==> src/rtl/instr_fetch_unit.sv <==
// ---------------------------------------------------------------------------
// instr_fetch_unit
//   Sequential instruction fetch into a 2-entry {pc, instr} buffer that feeds
//   decode.
//
//   The handshake toward decode is valid/ready. An entry is transferred on any
//   rising edge where if_valid=1 and if_ready=1 and no redirect is requested.
//   While if_valid=1 and if_ready=0, if_pc and if_instr hold stable. if_valid
//   never depends combinationally on if_ready.
//
// Ports
//   clk, rst_n      : clock, asynchronous active-low reset
//   imem_addr       : word index into instruction memory (combinational)
//   imem_instr      : instruction word for imem_addr, same cycle
//   if_valid/ready  : decode handshake for the buffer head
//   if_instr, if_pc : head instruction and its byte PC
//   redirect_valid  : flush the buffer and restart fetch at redirect_pc
//   redirect_pc     : byte target of the redirect (low two bits ignored)
//   fetch_err       : sticky flag, fetch ran past the end of memory
//   fetch_count     : number of instructions handed to decode
// ---------------------------------------------------------------------------
module instr_fetch_unit #(
  parameter logic [31:0] RESET_PC   = 32'h0000_0000,
  parameter int          IMEM_WORDS = 128
) (
  input  logic        clk,
  input  logic        rst_n,
  output logic [31:0] imem_addr,
  input  logic [31:0] imem_instr,
  output logic        if_valid,
  input  logic        if_ready,
  output logic [31:0] if_instr,
  output logic [31:0] if_pc,
  input  logic        redirect_valid,
  input  logic [31:0] redirect_pc,
  output logic        fetch_err,
  output logic [31:0] fetch_count
);

  // The head entry of the buffer lives directly in the output registers
  // (if_valid/if_pc/if_instr); the second entry is the tail. The tail is
  // only ever valid when the head is, so occupancy == head_valid + tail_valid.
  logic [31:0] fetch_pc;
  logic        tail_valid;
  logic [31:0] tail_pc;
  logic [31:0] tail_instr;

  logic [31:0] word_idx;
  logic        in_range;
  logic        pop;
  logic        eligible;
  logic        push;

  assign word_idx  = {2'b00, fetch_pc[31:2]};
  assign imem_addr = word_idx;
  assign in_range  = (word_idx < 32'(IMEM_WORDS));

  // A redirect takes priority: it blocks both the pop and the push.
  assign pop      = if_valid & if_ready & ~redirect_valid;
  // Room exists when the tail slot is free, or when the head leaves this cycle.
  assign eligible = ~redirect_valid & ~fetch_err & (~tail_valid | pop);
  assign push     = eligible & in_range;

  always_ff @(posedge clk or negedge rst_n) begin
    if (!rst_n) begin
      fetch_pc    <= RESET_PC;
      if_valid    <= 1'b0;
      if_pc       <= 32'h0;
      if_instr    <= 32'h0;
      tail_valid  <= 1'b0;
      tail_pc     <= 32'h0;
      tail_instr  <= 32'h0;
      fetch_err   <= 1'b0;
      fetch_count <= 32'h0;
    end else if (redirect_valid) begin
      if_valid   <= 1'b0;
      tail_valid <= 1'b0;
      fetch_pc   <= {redirect_pc[31:2], 2'b00};
      fetch_err  <= 1'b0;
    end else begin
      if (pop) begin
        fetch_count <= fetch_count + 32'd1;
        if (tail_valid) begin
          // Tail moves to head; the new word (if any) refills the tail.
          if_pc      <= tail_pc;
          if_instr   <= tail_instr;
          tail_valid <= push;
          if (push) begin
            tail_pc    <= fetch_pc;
            tail_instr <= imem_instr;
          end
        end else begin
          // Buffer held only the head; the new word (if any) replaces it.
          if_valid <= push;
          if (push) begin
            if_pc    <= fetch_pc;
            if_instr <= imem_instr;
          end
        end
      end else if (push) begin
        if (!if_valid) begin
          if_valid <= 1'b1;
          if_pc    <= fetch_pc;
          if_instr <= imem_instr;
        end else begin
          tail_valid <= 1'b1;
          tail_pc    <= fetch_pc;
          tail_instr <= imem_instr;
        end
      end

      if (push) begin
        fetch_pc <= fetch_pc + 32'd4;
      end else if (eligible && !in_range) begin
        // Out-of-range fetch: stop fetching, fetch_pc stays frozen.
        fetch_err <= 1'b1;
      end
    end
  end

endmodule

==> config.mk <==
export PLATFORM = ihp-sg13g2
export DESIGN_NAME = instr_fetch_unit
export DESIGN_NICKNAME = d
export VERILOG_FILES = /design/src/rtl/instr_fetch_unit.sv
export SDC_FILE = /design/constraint.sdc
export NUM_CORES = 1
export LEC_CHECK = 0
export BUFFER_PORTS_ARGS = -buffer_cell sg13g2_buf_4
export CAP_MARGIN = 20
export CORE_ASPECT_RATIO = 0.7
export CORE_MARGIN = 18
export CORE_UTILIZATION = 55
export CTS_CLUSTER_SIZE = 4
export DETAILED_ROUTE_END_ITERATION = 8
export PLACE_DENSITY = 0.85
export SYNTH_ARGS = -nofsm -noshare
export SYNTH_HDL_FRONTEND = slang
export SYNTH_SLANG_ARGS = --single-unit
==> constraint.sdc <==
create_clock -name clk -period 3.2 [get_ports clk]
set_input_delay 0.16 -clock clk [delete_from_list [all_inputs] [get_ports clk]]
set_output_delay 0.16 -clock clk [all_outputs]
set_load 0.1 [all_outputs]
---- Yosys cells after proc, flatten, opt, wreduce, memory -nomap -nowiden ----
Cells that the tools add are included.
operators by class
  add/subtract/negate cells ............... 2
  multiply operators ...................... 0
  div/mod/pow operators ................... 0
  magnitude comparators ................... 1
  eq/ne operators ......................... 4
  shifts and indexed selects .............. 0
  muxes and demuxes ....................... 32
  bitwise operators ....................... 9
  reduce and logical (&&, ||, !) cells .... 15
operators with widths
  cell                   count
  $mux 32                20
  $add 32x1->32 const B  1
  $add 32x3->32 const B  1
  $lt 30x8->1 const B    1
  $mux 1                 12
  $reduce_bool 2->1      5
  $reduce_and 2->1       4
  $reduce_and 4->1       2
  $reduce_bool 3->1      2
  $and 1x1->1            5
  $ne 2x2->1 const B     2
  $ne 3x3->1 const B     1
  $not 1->1              3
  $ne 2x1->1 const B     1
  $logic_and 1x1->1      1
  $logic_not 1->1        1
  $or 1x1->1             1
storage, ports and cells
  register bits after elaboration ......... 195
  bits in latches ......................... 0
  RAM bits ................................ 0
  bits in read-only memories .............. 0
  bits of input ports ..................... 68
  word-level logic and storage cells ...... 72
  memories ................................ 0

---- Depth between registers and ports, before layout ----
  word-level depth ........................ 8
  depth in mapped cells ................... 9

---- Least setup slack after synthesis ----
OpenSTA, ideal clock, no wires.
  path kind ............................... register -> register
  from .................................... register if_valid
  to ...................................... register fetch_count[30]
  library setup time ...................... 138 ps
  arrival ................................. 1512 ps
  required time ........................... 3062 ps
  slack ................................... 1550 ps
  stages on the path, launching flop included .. 6
  path buffers ............................ 0
  cell sequence ........................... dfrbpq_1 nor2b_2 nand4_1 nor4_2 nand4_1 xnor2_1
between the ends
  cells in the longest elaborated chain, start to end .. 3
RTL lines
  what                        RTL line  RTL
  start, declared             30        output logic if_valid,
  start signal, assigned      94        if_valid <= push;
  $and 1x1->1 (2 in a row)    59        assign pop = if_valid & if_ready & ~redirect_valid;
  $reduce_and 2->1 (no line)  -
  end signal, assigned        82        fetch_count <= fetch_count + 32'd1;
  end, declared               37        output logic [31:0] fetch_count
Every way passes these cells.
A chain may end at the register's enable or synchronous reset.

---- Final worst setup path ----
  from .................................... register fetch_pc[11]
  to ...................................... register if_pc[17]
between the ends
  cells in the longest elaborated chain, start to end .. 4
  elaborated cells on any way between the ends .. 5
  classes of those cells .................. order compare (1); bitwise (1); reduce/logical (3)
RTL lines
  what                          RTL line  RTL
  start, declared               43        logic [31:0] fetch_pc;
  start signal, assigned        78        fetch_pc <= {redirect_pc[31:2], 2'b00};
  start signal, assigned        113       fetch_pc <= fetch_pc + 32'd4;
  $lt 30x8->1 *                 56        assign in_range = (word_idx < 32'(IMEM_WORDS));
  $and 1x1->1 *                 62        assign push = eligible & in_range;
  $reduce_bool 2->1 (no line)   -
  $reduce_and 4->1 (no line) *  -
  end signal, assigned          85        if_pc <= tail_pc;
  end signal, assigned          96        if_pc <= fetch_pc;
  end signal, assigned          103       if_pc <= fetch_pc;
  end, declared                 33        output logic [31:0] if_pc,
Mark *: on every way between the ends. The rest lies on a longest branch, timed or not.

==> metrics.yaml <==
drv_fanout: 1
insertion_delay_ps: 370
track_usage_pct: 10.7
fmaxAchievable_mhz: 472
grt_pass1_vias: 6714
area_growth_pct: 37.1
place_inst: 918
grt_pass1_wl_um: 49200
worst-setup-path-type: "register to register"
hpwl_um: 21900
seqCellArea_um2: 9260
synth_cell_type_count: 31
avgSynthCellArea_um2: 20.9
switching_power_mw: 1.12
initial_core_util_pct: 56.7
ant_nets: 0
clk_pin_slew_ps: 30
wire_per_inst_um: 30.6
internal_power_mw: 4.90
fin_crit_ps: 2120
drt_wl_total_um: 31600
worst_pin_slew_ps: 414
grt-ovfl-total: 0
num_tap_cells: 0
syn_inst: 697
slew_headroom_pct: 83.5
gp_congestion: 0.539
drive_gt1_share_pct: 24.0
arrival_ps: 2350
cp_max_fo: 8
hold_depth: 3
grt_max_degree: 17
antenna_cells: 0
nets: 1099
drc: 0
multi_input_area_um2: 4380
setup-tns-final_ps: 0
min_path_type: "primary input to register"
yosysSeqAreaShare_pct: 63.6
p_per_area_nw_per_um2: 302
pwr-share-seq_pct: 54.2
die_w_um: 230
cts-root-buf: "buf_8"
p_comb_share_pct: 9.3
critPathRequiredTime_ps: 3430
num_rows: 35
vias: 6305
slew_viol_final: 0
vias_per_cell: 6.11
endpoint_kind: "register"
die_y_um: 172
first_pass_iters: 5
drv_cap: 0
antenna_found_initial: 0
ys_ff_latch: 189
violations: "fanout limit"
postCtsSetupRepairBufs: 0
numPortBuffers: 191
synth_ff_type: "dfrbpq_1"
post_cts_resized: 0
post-route-period-util_pct: 66.2
status: "finished, violations left"
fp.coreArea_um2: 25700
hold_viol: 0
nFillCells: 909
p_leak_nw: 558
die-area_um2: 39700
layout.cells.non_filler: 1032
pwr-share-clk_pct: 36.5
synth.yosys.warnings: 1
swShare_pct: 18.6
setup_viol: 0
skew_ps: 9.94
worstRegToRegCells: 9
h-tree-depth: 5
drt_iter0_drc: 358
rsz0062_at_grt: "false"
ir_drop_v: 0.00883
ios: 198
clockBufferDepth: 3
clock-sinks: 189
power_mw: 6.02
synth_area_um2: 14600
cts_tree: "done"
cp-start-kind: "register"
cts_made_buffers: 49
critical path: stages, from the launching register on:
cell and delay [ps]:
dfrbpq_1 210, nor4_1 200, nand4_1 280, nor3_2 370
buf_1 230, buf_1 160, buf_1 170, buf_1 180
nor3_1 80, nor3_1 100
per-layer routing:
layer   wire length, um  track usage, %  up-vias
Metal1                -               -     3167
Metal4              910           0.126        3
Metal2            17300            28.1     2987
Metal5               19               0        -
Metal3            13400            16.2      148
metrics by stage:
step	instance area [um^2]	hold WS, ps	utilization (%)	worst slack, ps
CTS	20000	36.6	77.8	1110
detailed placement	17400	268	67.9	1130
global placement	17400	266	67.9	1190
global route	20000	30.3	77.8	827
finish	20000	53.5	77.8	1080
floorplan	14600	257	-	1550
power by group through the flow:
stage	clock network (mW)	logic, mW	registers (mW)
floorplan	0	0.0739	3.52
global placement	0	0.500	3.28
detailed placement	0	0.504	3.28
CTS	2.21	0.556	3.26
global route	2.31	0.580	3.27
finish	2.20	0.559	3.26
final cells by class:
class / count / area share [%]
Inverter: 81 / 2.21
Multi-Input combinational cell: 378 / 21.9
Sequential cell: 189 / 46.4
Timing Repair Buffer: 328 / 21.7
Tie cell: 4 / 0.145
Clock buffer: 49 / 7.54
Clock inverter: 3 / 0.0818
placed cells by master, fill, tap and decap left out, types with 7 or more instances in the layout:
master / count
buf_1: 73
nand3_1: 14
buf_8: 33
and2_1: 8
inv_1: 84
o21ai_1: 8
nor4_1: 11
dlygate4sd3_1: 62
mux2_1: 62
xnor2_1: 32
buf_4: 191
nor2b_1: 25
nor3_1: 49
nand2_1: 24
buf_16: 16
a221oi_1: 39
nor2_1: 68
dfrbpq_1: 189
nand4_1: 10
xor2_1: 7
path summary, 6_finish.rpt:
kind / from / end / slack [ps]
worst min-delay path: redirect_valid / fetch_count[0]$_DFFE_PN0P_ / 50
worst max register to register: fetch_pc[11]$_DFFE_PN0P_ / if_pc[17]$_DFFE_PN0P_ / 1080
max in group asynchronous: rst_n / if_instr[29]$_DFFE_PN0P_ / 2190
worst max-delay path: fetch_pc[11]$_DFFE_PN0P_ / if_pc[17]$_DFFE_PN0P_ / 1080
worst min register to register: tail_pc[28]$_DFFE_PN0P_ / tail_pc[28]$_DFFE_PN0P_ / 270
min in group asynchronous: rst_n / if_pc[15]$_DFFE_PN0P_ / 210
Yosys cell counts (all sizes together), types with 7 or more instances:
master  count  area share, %
nor2b      26            1.6
a221oi     39            3.9
and2        8           0.50
inv        81            3.0
buf        48            3.2
nand3      14           0.87
dfrbpq    189             64
nor4       12           0.97
nand2      24            1.2
mux2       62            7.7
nand4      10           0.75
o21ai       8           0.50
nor3       53            3.5
xnor2      32            3.2
xor2        7           0.70
nor2       68            3.4
timing repair:
action,CTS,global route
setup endpoints to repair,0,0
hold buffers,62,0
endpoints found under the hold margin,92,0
kinds of logic (layout without fill, tap and decap cells):
| logic type | count (synthesis) | in the layout | synth area share [%] |
|---|---|---|---|
| simple gates | 225 | 225 | 13.7 |
| flops | 189 | 189 | 63.6 |
| buf+inv | 129 | 461 | 6.27 |
| mux | 62 | 62 | 7.73 |
| compound gates | 52 | 52 | 4.75 |
| xor+xnor | 39 | 39 | 3.89 |
| other cells | 1 | 4 | 0.0499 |
sequential cells by signal, indices dropped and copies added, names as in the netlist:
signal       cells
fetch_count     32
if_instr        32
tail_instr      32
fetch_pc        30
if_pc           30
tail_pc         30
fetch_err        1
if_valid         1
tail_valid       1
Power figures use the tool's default switching activity.
